<file path="src/rtl/parity_frame_rx_if.sv">
// Serial-line bundle for the parity frame receiver: bit strobe and line in, word and status out.
interface parity_frame_rx_if #(
  parameter int unsigned DATA_W = 8
);
  logic              bit_en;
  logic              sin;
  logic [DATA_W-1:0] data_out;
  logic              data_valid;
  logic              parity_err;
  logic              frame_err;
  logic              busy;

  modport master (
    output bit_en, sin,
    input  data_out, data_valid, parity_err, frame_err, busy
  );

  modport slave (
    input  bit_en, sin,
    output data_out, data_valid, parity_err, frame_err, busy
  );
endinterface

</file>
<file path="src/rtl/parity_frame_rx.sv">
// Bit-strobed serial frame receiver: start, DATA_W data bits LSB first, parity, stop.
// Delivers each word with a one-cycle valid pulse plus parity and framing error flags.
module parity_frame_rx #(
  parameter int unsigned DATA_W     = 8,
  parameter bit          ODD_PARITY = 1'b0
) (
  input  logic               clk,
  input  logic               rst_n,
  parity_frame_rx_if.slave   bus
);

  localparam int unsigned CNT_W = (DATA_W > 1) ? $clog2(DATA_W) : 1;

  typedef enum logic [1:0] {
    S_IDLE   = 2'd0,
    S_DATA   = 2'd1,
    S_PARITY = 2'd2,
    S_STOP   = 2'd3
  } state_e;

  state_e              state_q, state_d;
  logic [CNT_W-1:0]    cnt_q, cnt_d;
  logic                acc_q, acc_d;
  logic [DATA_W-1:0]   shift_q, shift_d;
  logic                perr_q, perr_d;
  logic [DATA_W-1:0]   data_q, data_d;
  logic                valid_q, valid_d;
  logic                perr_out_q, perr_out_d;
  logic                ferr_q, ferr_d;
  logic                busy_q, busy_d;

  // State and output registers
  always_ff @(posedge clk or negedge rst_n) begin
    if (!rst_n) begin
      state_q    <= S_IDLE;
      cnt_q      <= '0;
      acc_q      <= 1'b0;
      shift_q    <= '0;
      perr_q     <= 1'b0;
      data_q     <= '0;
      valid_q    <= 1'b0;
      perr_out_q <= 1'b0;
      ferr_q     <= 1'b0;
      busy_q     <= 1'b0;
    end else begin
      state_q    <= state_d;
      cnt_q      <= cnt_d;
      acc_q      <= acc_d;
      shift_q    <= shift_d;
      perr_q     <= perr_d;
      data_q     <= data_d;
      valid_q    <= valid_d;
      perr_out_q <= perr_out_d;
      ferr_q     <= ferr_d;
      busy_q     <= busy_d;
    end
  end

  // Next-state and output logic; nothing advances without a bit strobe
  always_comb begin
    state_d    = state_q;
    cnt_d      = cnt_q;
    acc_d      = acc_q;
    shift_d    = shift_q;
    perr_d     = perr_q;
    data_d     = data_q;
    perr_out_d = perr_out_q;
    ferr_d     = ferr_q;
    valid_d    = 1'b0;

    if (bus.bit_en) begin
      unique case (state_q)
        S_IDLE: begin
          if (!bus.sin) begin
            state_d = S_DATA;
            cnt_d   = '0;
            acc_d   = 1'b0;
          end
        end
        S_DATA: begin
          shift_d[cnt_q] = bus.sin;
          acc_d          = acc_q ^ bus.sin;
          cnt_d          = cnt_q + CNT_W'(1);
          if (cnt_q == CNT_W'(DATA_W - 1)) begin
            state_d = S_PARITY;
          end
        end
        S_PARITY: begin
          perr_d  = acc_q ^ bus.sin ^ ODD_PARITY;
          state_d = S_STOP;
        end
        S_STOP: begin
          data_d     = shift_q;
          perr_out_d = perr_q;
          ferr_d     = ~bus.sin;
          valid_d    = 1'b1;
          state_d    = S_IDLE;
        end
        default: state_d = S_IDLE;
      endcase
    end

    busy_d = (state_d != S_IDLE);
  end

  assign bus.data_out   = data_q;
  assign bus.data_valid = valid_q;
  assign bus.parity_err = perr_out_q;
  assign bus.frame_err  = ferr_q;
  assign bus.busy       = busy_q;

endmodule
</file>
<file path="src/flat_wrapper.sv">
// flat-port wrapper written by rule: the top's interface ports become plain ports
module parity_frame_rx_flat 
#(
  parameter int unsigned DATA_W     = 8,
  parameter bit          ODD_PARITY = 1'b0
)
  (clk, rst_n, bus_bit_en, bus_sin, bus_data_out, bus_data_valid, bus_parity_err, bus_frame_err, bus_busy);
  parity_frame_rx_if #(.DATA_W(DATA_W)) bus_i ();
  input  logic clk;
  input  logic rst_n;
  input wire logic [$bits(bus_i.bit_en)-1:0] bus_bit_en;
  input wire logic [$bits(bus_i.sin)-1:0] bus_sin;
  output wire logic [$bits(bus_i.data_out)-1:0] bus_data_out;
  output wire logic [$bits(bus_i.data_valid)-1:0] bus_data_valid;
  output wire logic [$bits(bus_i.parity_err)-1:0] bus_parity_err;
  output wire logic [$bits(bus_i.frame_err)-1:0] bus_frame_err;
  output wire logic [$bits(bus_i.busy)-1:0] bus_busy;
  assign bus_i.bit_en = bus_bit_en;
  assign bus_i.sin = bus_sin;
  assign bus_data_out = bus_i.data_out;
  assign bus_data_valid = bus_i.data_valid;
  assign bus_parity_err = bus_i.parity_err;
  assign bus_frame_err = bus_i.frame_err;
  assign bus_busy = bus_i.busy;
  parity_frame_rx #(.DATA_W(DATA_W), .ODD_PARITY(ODD_PARITY)) u_core (.clk(clk), .rst_n(rst_n), .bus(bus_i));
endmodule
</file>
<file path="config.mk">
export PLATFORM = ihp-sg13g2
export DESIGN_NAME = parity_frame_rx_flat
export DESIGN_NICKNAME = d
export VERILOG_FILES = /design/src/rtl/parity_frame_rx_if.sv /design/src/rtl/parity_frame_rx.sv /design/src/flat_wrapper.sv
export SDC_FILE = /design/constraint.sdc
export NUM_CORES = 1
export LEC_CHECK = 0
export BUFFER_PORTS_ARGS = -buffer_cell sg13g2_buf_2
export CORE_ASPECT_RATIO = 1.1
export CORE_MARGIN = 24
export CORE_UTILIZATION = 50
export DETAILED_ROUTE_END_ITERATION = 8
export PLACE_DENSITY_LB_ADDON = 0.1
export SLEW_MARGIN = 20
export SYNTH_ARGS = -nofsm -noshare
export SYNTH_HDL_FRONTEND = slang
export SYNTH_SLANG_ARGS = --single-unit
</file>
<file path="constraint.sdc">
create_clock -name clk -period 0.8 [get_ports clk]
set_input_delay 0.08 -clock clk [delete_from_list [all_inputs] [get_ports clk]]
set_output_delay 0.08 -clock clk [all_outputs]
set_load 0.02 [all_outputs]
</file>
Yosys cells after proc, flatten, opt, wreduce, memory -nomap -nowiden:

Index checks and enable logic that the tools add are counted.

* register bits: 27
* input bits: 4
* logic and storage cells: 41

* add/subtract/negate cells: 1
* $lt $le $gt $ge: 2
* eq/ne operators: 5
* muxes and demuxes: 13
* bitwise logic cells: 2
* reduce and logical (&&, ||, !) cells: 8

Operators with widths (count)
* $bwmux W8: 1
* $pmux W2 S4: 1
* $mux W2: 3
* $pmux W3 S2: 1
* $reduce_and A2 Y1: 3
* $eq A2 B2 Y1 const B: 2
* $lt A3 B4 Y1 const B: 1
* $mux W1: 4
* $reduce_bool A2 Y1: 2
* $add A3 B1 Y3 const B: 1
* $demux W1 S3: 1
* $eq A3 B3 Y1 const B: 1
* $ge A3 B1 Y1 const B: 1
* $mux W3: 1
* $reduce_and A3 Y1: 1
* $eq A2 B1 Y1 const B: 1
* $logic_not A2 Y1: 1
* $ne A2 B2 Y1 const B: 1
* $pmux W1 S2: 1
* $logic_and A1 B1 Y1: 1
* $not A1 Y1: 1
* $xor A1 B1 Y1: 1

Logic depth before layout (Yosys ltp):

Gate-level depths: netlist (run 1).

* depth in word-level cells: 5
* gate-level depth with buffers: 5
* gate-level depth less buffers: 4

Least setup slack after synthesis (run 1):

Ideal clock, no wire load.

* path kind: register to register
* from: reg u_core.state_q[1]
* to: reg u_core.shift_q[1]
* arrival time: 0.749 ns
* data required time: 0.678 ns
* slack: -0.072 ns
* stages on the path, launching flop included: 6
* buffers on the path: 1
* cell sequence: dfrbpq_1 > buf_16 > inv_4 > nand4_1 > nor3_2 > mux2_1

* longest elaborated chain between the ends: 2

Ends and longest elaborated chain
* start, declared: line parity_frame_rx.sv:21 `state_e state_q, state_d;`
* start signal, assigned: line parity_frame_rx.sv:46 `state_q <= state_d;`
* $eq A2 B1 Y1: line parity_frame_rx.sv:72 `unique case (state_q)`
* $reduce_and A2 Y1 (no line)
* end signal, assigned: line parity_frame_rx.sv:49 `shift_q <= shift_d;`
* end, declared: line parity_frame_rx.sv:24 `logic [DATA_W-1:0] shift_q, shift_d;`

Every way passes these cells.
A chain may end at the register's enable or synchronous reset.

Final worst setup path (run 1):

* from: reg u_core.state_q[0]
* to: reg u_core.shift_q[0]

The elaborated chain is that of the path after synthesis.

==> impl_results.md, run 1 <==
- Result of the run: complete, but fails checks
- Violations in the final reports: setup timing
- Floorplan Core Area: 4010 µm²
- Post-route fraction of the period consumed by the critical path: 104.8%
- Hold path startpoint: bus_sin
- Ant. Diodes: 0
- # nets final: 154
- Number of endpoints with negative hold slack in the final report: 0
- Die ar.: 12,890 µm²
- Capture point of the worst reg-to-reg path: u_core.shift_q[0]
- Metal2 wire length: 1703 µm
- First-pass detailed-route iteration total: 4
- Transition time at the pin with the least slew margin: 0.1215 ns
- Count of placed standard cells in the final layout, fillers left out: 151
- Final WS setup: -0.03820 ns
- Leakage power figure: 100.8 nW
- Arr. time, crit path: 0.95 ns
- Sequential-to-total area share from yosys stat: 61.63%
- Critical Path Source Type: flop
- Area occupied by multi-input gates: 758.4 µm²
- Fraction of layout instances using a drive strength above 1: 35.76%
- Vias after detailed routing: 873
- Clock insertion delay at the later pin of the skew report: 0.22 ns
- Storage cell area: 1332 µm²
- Detailed Place HPWL: 2521 µm
- Finished Core Util: 67.10%
- DRT Wirelength: 3320 µm
- GRT Resource Usage Total: 3.893%
- Cells on Worst Hold Path: 2
- Final instance area: 2691 µm²
- Number of pins with negative max-slew slack in the final report: 0
- Starting Density: 53.53%
- Number of placed instances, taps included: 139
- Destination of the worst hold path: u_core.bus.frame_err
- DR vias/cell: 5.781
- Worst-path maximum fanout: 5
- Setup slack of the most critical reg-to-reg path: -0.04 ns
- Post-synthesis instance area: 2146 µm²
- Global-route congestion overflow total: 0
- Time the worst path needs with I/O delays and setup: 0.8382 ns
- CTS buffer count: 5
- Worst supply voltage drop on vdd: 12.42 mV
- Instance area at placement: 2513 µm²
- Signed area change from the synthesized netlist to the final layout: 25.36%
- Worst-case clock skew: 0.01035 ns
- Logic depth of the worst register-to-register path: 4
- Post-DR wirelength/cell: 21.99 µm
- Hold buffer count at CTS: 0
- Max-Cap Viols: 0
- Root buf cell: sg13g2_buf_2
- Count of unique library cells instantiated by Yosys: 22
- Post-detailed-route count of antenna-violating nets: 0
- Warnings from Yosys: 1
- Wire length of the first global-routing pass: 5522 µm
- Gp weighted congestion: 0.4969
- Worst hold-check path type: in -> reg
- Flop and latch count out of synthesis: 27
- Number of top-level pins: 16
- Unrepaired setup endpoints after global routing: yes
- Largest net degree at the start of global routing: 9
- Relative max-transition margin: 95.16%
- Number of max-fanout violations in the final report: 0
- RR Startpoint: u_core.state_q[0]
- Clock-pin slew on the worst setup and hold paths: 0.09 ns
- Number of placement rows: 17
- Buffers added on ports: 15
- CTS Buffer Depth: 2
- Max Fclk: 1193 MHz
- DR WL Metal3: 1548 µm
- Worst-case hold slack: 0.06156 ns
- Final setup violation count: 18
- Tap cells: 0
- Antenna violations before repair: 0
- Number of inserted filler cells in the final layout: 193
- Length of routed Metal4 wiring: 68 µm
- Pwr per Cell Area: 1740 nW/µm²
- Post-route total power: 4.682 mW
- Category of the worst setup path capture point: flop
- DR DRC count: 0
- Maximum level of the CTS H-tree: 2
- Syn Area/Cell: 22.59 µm²
- TritonCTS clock tree: built
- Number of clock sinks: 27
- Net count of the mapped netlist: 99
- Critical setup path kind: reg -> reg
- Die height: 116.7 µm
- Data required time at the worst endpoint: 0.91 ns
- Number of DRC markers in iteration 0: 44
- Number of cells produced by synthesis: 95
- Die Width: 110.5 µm
- Vias in the first global route: 933
flip-flops by register name, summed over array words and instances (netlist names), 2 cells and up:
| register | count |
|---|---|
| u_core.shift_q | 8 |
| u_core.bus.data_out | 8 |
| u_core.cnt_q | 3 |
| u_core.state_q | 2 |
worst max-delay path, stage by stage, from the launching register on:
cell             delay (ns)
sg13g2_dfrbpq_2        0.24
sg13g2_nand2_2         0.05
sg13g2_or3_2           0.19
sg13g2_nor3_2          0.08
sg13g2_mux2_1          0.17
layer usage:
layer	part of all wire (%)	vias to the layer above	GRT usage [%]
Metal3	47	16	6.417
Metal1	-	462	-
Metal2	51	395	9.493
Metal4	2.0	0	0
Metal5	0	-	0
worst max path at each step:
| stage | from | end | slack (ns) | cells past startpoint |
|---|---|---|---|---|
| after floorplan | u_core.state_q[1] | u_core.shift_q[1] | -0.05 | 5 |
| after global placement | u_core.state_q[0] | u_core.shift_q[0] | -0.03 | 4 |
| after detailed placement | u_core.state_q[0] | u_core.shift_q[0] | -0.06 | 4 |
| after CTS | u_core.state_q[1] | u_core.bus.data_out[4] | -0.04 | 5 |
| after global routing | u_core.state_q[1] | u_core.bus.data_out[4] | -0.08 | 5 |
| final | u_core.state_q[0] | u_core.shift_q[0] | -0.04 | 4 |
stage by stage:
| step | setup TNS, ns | setup WS [ns] |
|---|---|---|
| final | -0.3074 | -0.03820 |
| after global routing | -1.252 | -0.08251 |
| after CTS | -0.3402 | -0.03555 |
| after detailed placement | -0.3698 | -0.05555 |
| after global placement | -0.1849 | -0.02844 |
| after floorplan | -0.4605 | -0.05049 |
Yosys cell counts (all sizes together):
cell type	number	area, µm²
a21o	3	38.10
dfrbpq	27	1323
buf	3	67.13
mux2	17	308.4
nand3	4	36.29
or3	1	14.52
a22oi	2	21.70
and2	1	9.072
nand4	1	10.89
nor2	4	32.66
nand2b	8	72.58
a21oi	5	45.36
nand2	3	25.40
inv	6	43.55
nor3	4	43.55
o21ai	6	54.43
cell usage in the layout (no fill, tap or decap), drive strengths merged:
cell type   n
nor3        4
nand3       4
and2        1
or3         1
a22oi       2
mux2       17
a21oi       5
inv         7
nand2b      8
nand4       1
o21ai       6
nor2        4
dfrbpq     27
nand2       3
a21o        3
buf        58
repair_timing:
item / CTS / global route
endpoints found under the setup margin: 22 / 26
resized for setup: 6 / 11
setup buffers: 4 / 1
pin swaps: 8 / 6
cell families after synthesis:
logic type	synth area share (%)
compound gates	7.435
buf+inv	5.157
flops	61.63
simple gates	11.41
mux	14.37
area by class of cell:
cell class	instances	area share, %
inverter	6	1.955
multi-input combinational	59	28.19
sequential	27	49.49
clock buffer	7	2.225
timing repair buffer	51	17.94
clock inverter	1	0.2023
where the power goes:
group	total (mW)	switching (mW)	internal, mW
logic	1.39	0.631	0.759
registers	2.85	0.229	2.62
clock network	0.445	0.288	0.158
No activity file was read; power rests on OpenSTA's default activity.
==> inputs of run 2 (changes only) <==
--- a/config.mk
+++ b/config.mk
@@ -6,12 +6,10 @@
 export NUM_CORES = 1
 export LEC_CHECK = 0
 export BUFFER_PORTS_ARGS = -buffer_cell sg13g2_buf_2
-export CORE_ASPECT_RATIO = 1.1
 export CORE_MARGIN = 24
 export CORE_UTILIZATION = 50
 export DETAILED_ROUTE_END_ITERATION = 8
 export PLACE_DENSITY_LB_ADDON = 0.1
-export SLEW_MARGIN = 20
 export SYNTH_ARGS = -nofsm -noshare
 export SYNTH_HDL_FRONTEND = slang
 export SYNTH_SLANG_ARGS = --single-unit
==> impl_results.md, run 2 (synthesis results as in run 1) <==
- Floorplan Core Area: 3948 µm² (-1.5%)
- Die ar.: 12,890 µm² (about the same)
- Number of placement rows: 16 (-1)
- TritonCTS clock tree: built
- Commonest cells after routing, fill and taps aside: sg13g2_buf_1, sg13g2_buf_2, sg13g2_dfrbpq_1
- Relative contribution of the clock network to total power: 8.8% (-0.7 points)
- Leakage power figure: 97.24 nW (-3.5%)
- DR vias/cell: 5.596 (-3.2%)
- Number of max-fanout violations in the final report: 0 (unchanged)
- CTS Buffer Depth: 2 (unchanged)
- Post-route total power: 4.646 mW (-0.77%)
- Vias in the first global route: 934 (+0.11%)
- List of cells traversed by the critical path: buf_1 -> nand3_1 -> buf_4 -> inv_4 -> buf_8 -> mux2_1
- Setup slack of the most critical reg-to-reg path: -0.06 ns (-0.02 ns)
- Antenna violations before repair: 0 (unchanged)
- Die height: 113.5 µm (-2.7%)
- Data required time at the worst endpoint: 0.90 ns (about the same)
- Vias after detailed routing: 845 (-3.2%)
- Ant. Diodes: 0 (unchanged)
- Critical setup path kind: reg -> reg
- GRT Resource Usage Total: 4.100% (+0.21 points)
- Critical Path Source Type: flop
- Post-DR wirelength/cell: 22.99 µm (+4.5%)
- Max-Cap Viols: 0 (unchanged)
- Clock insertion delay at the later pin of the skew report: 0.21 ns (about the same)
- DR DRC count: 0 (unchanged)
- Post-route fraction of the period consumed by the critical path: 107.3% (+2.6 points)
- Fraction of layout instances using a drive strength above 1: 32.45% (-3.3 points)
- Power share of the sequential group: 61.5% (+0.7 points)
- Post-detailed-route count of antenna-violating nets: 0 (unchanged)
- Number of endpoints with negative hold slack in the final report: 0 (unchanged)
- Slowest stage cell, crit path: sg13g2_dfrbpq_2
- Arr. time, crit path: 0.95 ns (about the same)
- Pre-CTS setup slack: -0.08058 ns (-0.02503 ns)
- CTS buffer count: 5 (unchanged)
- First-pass detailed-route iteration total: 4 (unchanged)
- Die Width: 113.5 µm (+2.8%)
- Logic gate share of total power: 29.8% (about the same)
- Internal power contribution: 3.508 mW (-0.76%)
- Instance area at placement: 2520 µm² (+0.29%)
- Capture point of the worst reg-to-reg path: u_core.bus.data_out[4]
- Highest cell delay on the worst timing path: 0.22 ns (-0.02 ns)
- Final setup violation count: 16 (-2)
- RR Startpoint: u_core.state_q[0]
- Global-route congestion overflow total: 0 (unchanged)
- Violations in the final reports: setup timing
- Gp weighted congestion: 0.4582 (-7.8%)
- Maximum level of the CTS H-tree: 2 (unchanged)
- Result of the run: complete, but fails checks
- Setup TNS: -0.6019 ns (-0.2945 ns)
- Worst supply voltage drop on vdd: 5.253 mV (-58%)
- Buffers added on ports: 15 (unchanged)
- Pwr per Cell Area: 1755 nW/µm² (+0.86%)
- Number of top-level pins: 16 (unchanged)
- Worst-path maximum fanout: 6 (+1)
- Category of the worst setup path capture point: flop
- Max Fclk: 1164 MHz (-2.4%)
- Largest net degree at the start of global routing: 9 (unchanged)
- Storage cell area: 1332 µm² (unchanged)
- Final instance area: 2647 µm² (-1.6%)
- Worst-case hold slack: 0.09602 ns (+0.03446 ns)
- Net switching share of the total power: 24.50% (about the same)
- Switching Power: 1.138 mW (-0.79%)
- Worst hold-check path type: in -> async
- Time the worst path needs with I/O delays and setup: 0.8588 ns (+0.02060 ns)
- Relative max-transition margin: 95.10% (about the same)
- Number of inserted filler cells in the final layout: 193 (unchanged)
- Final WS setup: -0.05880 ns (-0.02060 ns)
- DRT Wirelength: 3471 µm (+4.5%)
- Number of clock sinks: 27 (unchanged)
- Signed area change from the synthesized netlist to the final layout: 23.33%
- Commonest non-fill, non-tap cell in the layout: sg13g2_buf_1
- # nets final: 155 (+0.65%)
- Transition time at the pin with the least slew margin: 0.1229 ns (+0.001453 ns)
- Logic depth of the worst register-to-register path: 6 (+2)
- Starting Density: 54.37% (+0.84 points)
- Worst-case clock skew: 0.009905 ns (-0.0004426 ns)
- Root buf cell: sg13g2_buf_2
- Number of pins with negative max-slew slack in the final report: 0 (unchanged)
- Detailed Place HPWL: 2786 µm (+10%)
- Unrepaired setup endpoints after global routing: yes
- Tap cells: 0 (unchanged)
- Number of DRC markers in iteration 0: 47 (+6.8%)
- Clock-pin slew on the worst setup and hold paths: 0.08 ns (about the same)
- Wire length of the first global-routing pass: 5868 µm (+6.3%)
- Area occupied by multi-input gates: 749.3 µm² (-1.2%)
-- run 2: metal layers --
layer	vias up	wire [µm]	global-route usage, %
Metal1	464	-	-
Metal2	366	1953	10.86
Metal3	15	1454	6.120
Metal4	0	63	0
Metal5	-	0	0
-- run 2: what timing repair did --
item / CTS / global route
pin swaps: 12 / 7
resized for setup: 5 / 4
endpoints found under the setup margin: 23 / 24
hold buffers: 0 / 0
setup buffers: 4 / 2
-- run 2: layout make-up --
class | count | area share (%)
Clock buffer | 6 | 1.988
Clock inverter | 1 | 0.2056
Inverter | 6 | 1.714
Multi-Input combinational cell | 59 | 28.31
Sequential cell | 27 | 50.31
Timing Repair Buffer | 52 | 17.48
-- run 2: per-stage QoR --
stage | cells | util [%]
2_1_floorplan | 95 | -
3_3_place_gp | 139 | 63.83
3_5_place_dp | 139 | 63.83
4_1_cts | 150 | 66.59
5_1_grt | 151 | 67.05
6_report | 151 | 67.05
-- run 2: how the worst max path moves through the flow --
| stage | start | to | slack [ns] | cells past startpoint |
|---|---|---|---|---|
| 2_1_floorplan | u_core.state_q[1] | u_core.shift_q[1] | -0.05 | 5 |
| 3_3_place_gp | u_core.state_q[0] | u_core.bus.data_out[0] | -0.04 | 5 |
| 3_5_place_dp | u_core.cnt_q[0] | u_core.shift_q[1] | -0.08 | 4 |
| 4_1_cts | u_core.state_q[1] | u_core.shift_q[1] | -0.06 | 5 |
| 5_1_grt | u_core.state_q[1] | u_core.shift_q[1] | -0.12 | 5 |
| 6_report | u_core.state_q[0] | u_core.bus.data_out[4] | -0.06 | 6 |
-- run 2: critical path: cells and delay by family, from the launching register on --
| family | cells | cell delay (ns) |
|---|---|---|
| buf+inv | 4 | 0.30 |
| flops | 1 | 0.22 |
| mux | 1 | 0.16 |
| simple gates | 1 | 0.08 |
-- run 2: power groups by stage --
stage	clock network (mW)	logic, mW	registers (mW)
5_1_grt	0.470	1.54	2.91
2_1_floorplan	0	0.741	2.95
3_3_place_gp	0	1.29	2.87
4_1_cts	0.416	1.38	2.86
6_report	0.408	1.38	2.86
3_5_place_dp	0	1.33	2.90
==> inputs of run 3 (changes only) <==
--- a/config.mk
+++ b/config.mk
@@ -10,6 +10,7 @@
 export CORE_UTILIZATION = 50
 export DETAILED_ROUTE_END_ITERATION = 8
 export PLACE_DENSITY_LB_ADDON = 0.1
+export SETUP_SLACK_MARGIN = 0.3
 export SYNTH_ARGS = -nofsm -noshare
 export SYNTH_HDL_FRONTEND = slang
 export SYNTH_SLANG_ARGS = --single-unit
==> impl_results.md, run 3 (synthesis results as in run 1) <==
- Number of top-level pins: 16 (unchanged)
- Setup TNS: -0.4051 ns (+0.1968 ns)
- Maximum level of the CTS H-tree: 2 (unchanged)
- Clock insertion delay at the later pin of the skew report: 0.21 ns (about the same)
- Tap cells: 0 (unchanged)
- List of cells traversed by the critical path: nand2_2 -> buf_1 -> nor3_1 -> nand3_1 -> mux2_1
- Vias after detailed routing: 920 (+8.9%)
- Critical setup path kind: reg -> reg
- Worst-case clock skew: 0.005788 ns (-0.004117 ns)
- Worst supply voltage drop on vdd: 16.40 mV (+210%)
- Vias in the first global route: 981 (+5.0%)
- Area occupied by multi-input gates: 754.8 µm² (+0.73%)
- # nets final: 166 (+7.1%)
- Finished Core Util: 76.19% (+9.1 points)
- Post-DR wirelength/cell: 23.71 µm (+3.2%)
- Storage cell area: 1352 µm² (+1.5%)
- Leakage power figure: 89.52 nW (-7.9%)
- Destination of the worst hold path: u_core.bus.frame_err
- Gp weighted congestion: 0.4540 (-0.92%)
- Commonest non-fill, non-tap cell in the layout: sg13g2_buf_1
- Unrepaired setup endpoints after global routing: yes
- CTS Buffer Depth: 2 (unchanged)
- Logic depth of the worst register-to-register path: 5 (-1)
- Setup slack of the most critical reg-to-reg path: -0.07 ns (about the same)
- Capture point of the worst reg-to-reg path: u_core.shift_q[6]
- Commonest cells after routing, fill and taps aside: sg13g2_buf_1, sg13g2_mux2_1, sg13g2_dfrbpq_2
- Number of max-fanout violations in the final report: 0 (unchanged)
- Number of placement rows: 16 (unchanged)
- Die Width: 113.5 µm (unchanged)
- First-pass detailed-route iteration total: 4 (unchanged)
- RR Startpoint: u_core.state_q[0]
- Global-route congestion overflow total: 0 (unchanged)
- Die ar.: 12,890 µm² (unchanged)
- Detailed Place HPWL: 2578 µm (-7.5%)
- Buffers added on ports: 15 (unchanged)
- Number of inserted filler cells in the final layout: 148 (-23%)
- Post-detailed-route count of antenna-violating nets: 0 (unchanged)
- Floorplan Core Area: 3948 µm² (unchanged)
- Clock-pin slew on the worst setup and hold paths: 0.08 ns (about the same)
- Number of DRC markers in iteration 0: 41 (-13%)
- Ant. Diodes: 0 (unchanged)
- Buffers plus inverters on the worst setup path: 1 (-3)
- Hold path startpoint: bus_sin
- Worst-case hold slack: 0.08181 ns (-0.01421 ns)
- Die height: 113.5 µm (unchanged)
- DR vias/cell: 5.644 (+0.86%)
- Final WS setup: -0.06549 ns (-0.006694 ns)
- Max-Cap Viols: 0 (unchanged)
- Count of placed standard cells in the final layout, fillers left out: 163 (+7.9%)
- DRT Wirelength: 3865 µm (+11%)
- DR DRC count: 0 (unchanged)
- Hold buffer count at CTS: 0 (unchanged)
- Category of the worst setup path capture point: flop
- Violations in the final reports: setup timing
- Critical Path Source Type: flop
- Cell type group with the largest total delay on the critical path: simple AND/OR/NAND/NOR gates
- Number of endpoints with negative hold slack in the final report: 0 (unchanged)
- Number of pins with negative max-slew slack in the final report: 0 (unchanged)
- TritonCTS clock tree: built
- CTS buffer count: 5 (unchanged)
- Relative max-transition margin: 93.95% (-1.1 points)
- Largest net degree at the start of global routing: 9 (unchanged)
- Arr. time, crit path: 0.97 ns (+0.02 ns)
- Time the worst path needs with I/O delays and setup: 0.8655 ns (+0.006694 ns)
- Transition time at the pin with the least slew margin: 0.1516 ns (+0.02867 ns)
- Starting Density: 54.37% (unchanged)
- Cells on Worst Hold Path: 2
- Antenna violations before repair: 0 (unchanged)
- Worst hold-check path type: in -> reg
- Data required time at the worst endpoint: 0.91 ns (about the same)
- Result of the run: complete, but fails checks
- Root buf cell: sg13g2_buf_2
- Fraction of layout instances using a drive strength above 1: 39.88% (+7.4 points)
- Post-route fraction of the period consumed by the critical path: 108.2% (+0.84 points)
- GRT Resource Usage Total: 4.481% (+0.38 points)
- Number of placed instances, taps included: 136 (-2.2%)
- Number of clock sinks: 27 (unchanged)
- Worst-path maximum fanout: 4 (-2)
- Max Fclk: 1155 MHz (-0.77%)
- Pwr per Cell Area: 1741 nW/µm² (-0.82%)
- Highest cell delay on the worst timing path: 0.22 ns (about the same)
- Signed area change from the synthesized netlist to the final layout: 40.15%
- Slowest stage cell, crit path: sg13g2_dfrbpq_2
- Final setup violation count: 14 (-2)
- Wire length of the first global-routing pass: 6120 µm (+4.3%)
- Pre-CTS setup slack: -0.05510 ns (+0.02548 ns)
[run 3: worst max path at each step]
stage,startpoint,endpoint,slack (ns),depth (start not counted)
after CTS,u_core.state_q[1],u_core.shift_q[1],-0.05,5
final,u_core.state_q[0],u_core.shift_q[6],-0.07,5
after global routing,u_core.state_q[0],u_core.shift_q[6],-0.12,5
after detailed placement,bus_bit_en,u_core.cnt_q[2],-0.06,6
after global placement,u_core.state_q[0],u_core.shift_q[0],-0.03,4
after floorplan,u_core.state_q[1],u_core.shift_q[1],-0.05,5
[run 3: routing by layer]
layer	track usage [%]	routed length, µm
Metal2	11.60	2027
Metal3	6.718	1652
Metal5	0	0
Metal4	0.2239	186
[run 3: through the flow]
| stage | area [µm²] | power (mW) |
|---|---|---|
| 5_1_grt | 3008 | 5.517 |
| 6_report | 3008 | 5.237 |
| 3_3_place_gp | 2486 | 4.136 |
| 2_1_floorplan | 2186 | 3.730 |
| 3_5_place_dp | 2493 | 4.185 |
| 4_1_cts | 2947 | 5.163 |
[run 3: final cells by class]
type,count,share of cell area (%)
repair buffers,63,25.93
flip-flops and latches,27,44.93
clock buffers,7,1.990
inverters,6,1.870
multi-input cells,59,25.09
clock inverters,1,0.1809
[run 3: timing repair]
| item | CTS | global route |
|---|---|---|
| resized for setup | 35 | 8 |
| endpoints found under the setup margin | 47 | 39 |
| setup buffers | 15 | 4 |
| pin swaps | 14 | 4 |
[run 3: power by group]
| part | internal, mW | total [mW] | switching [mW] |
|---|---|---|---|
| registers | 2.66 | 2.93 | 0.275 |
| logic | 1.14 | 1.86 | 0.719 |
| clock network | 0.158 | 0.440 | 0.282 |
[run 3: worst reg2reg max path: cells and delay by family (launching register included)]
family                 cells  stage delay (ns)
AND/OR/NAND/NOR            3             0.31
multiplexers               1             0.15
buffers and inverters      1             0.08
flip-flops                 1             0.22
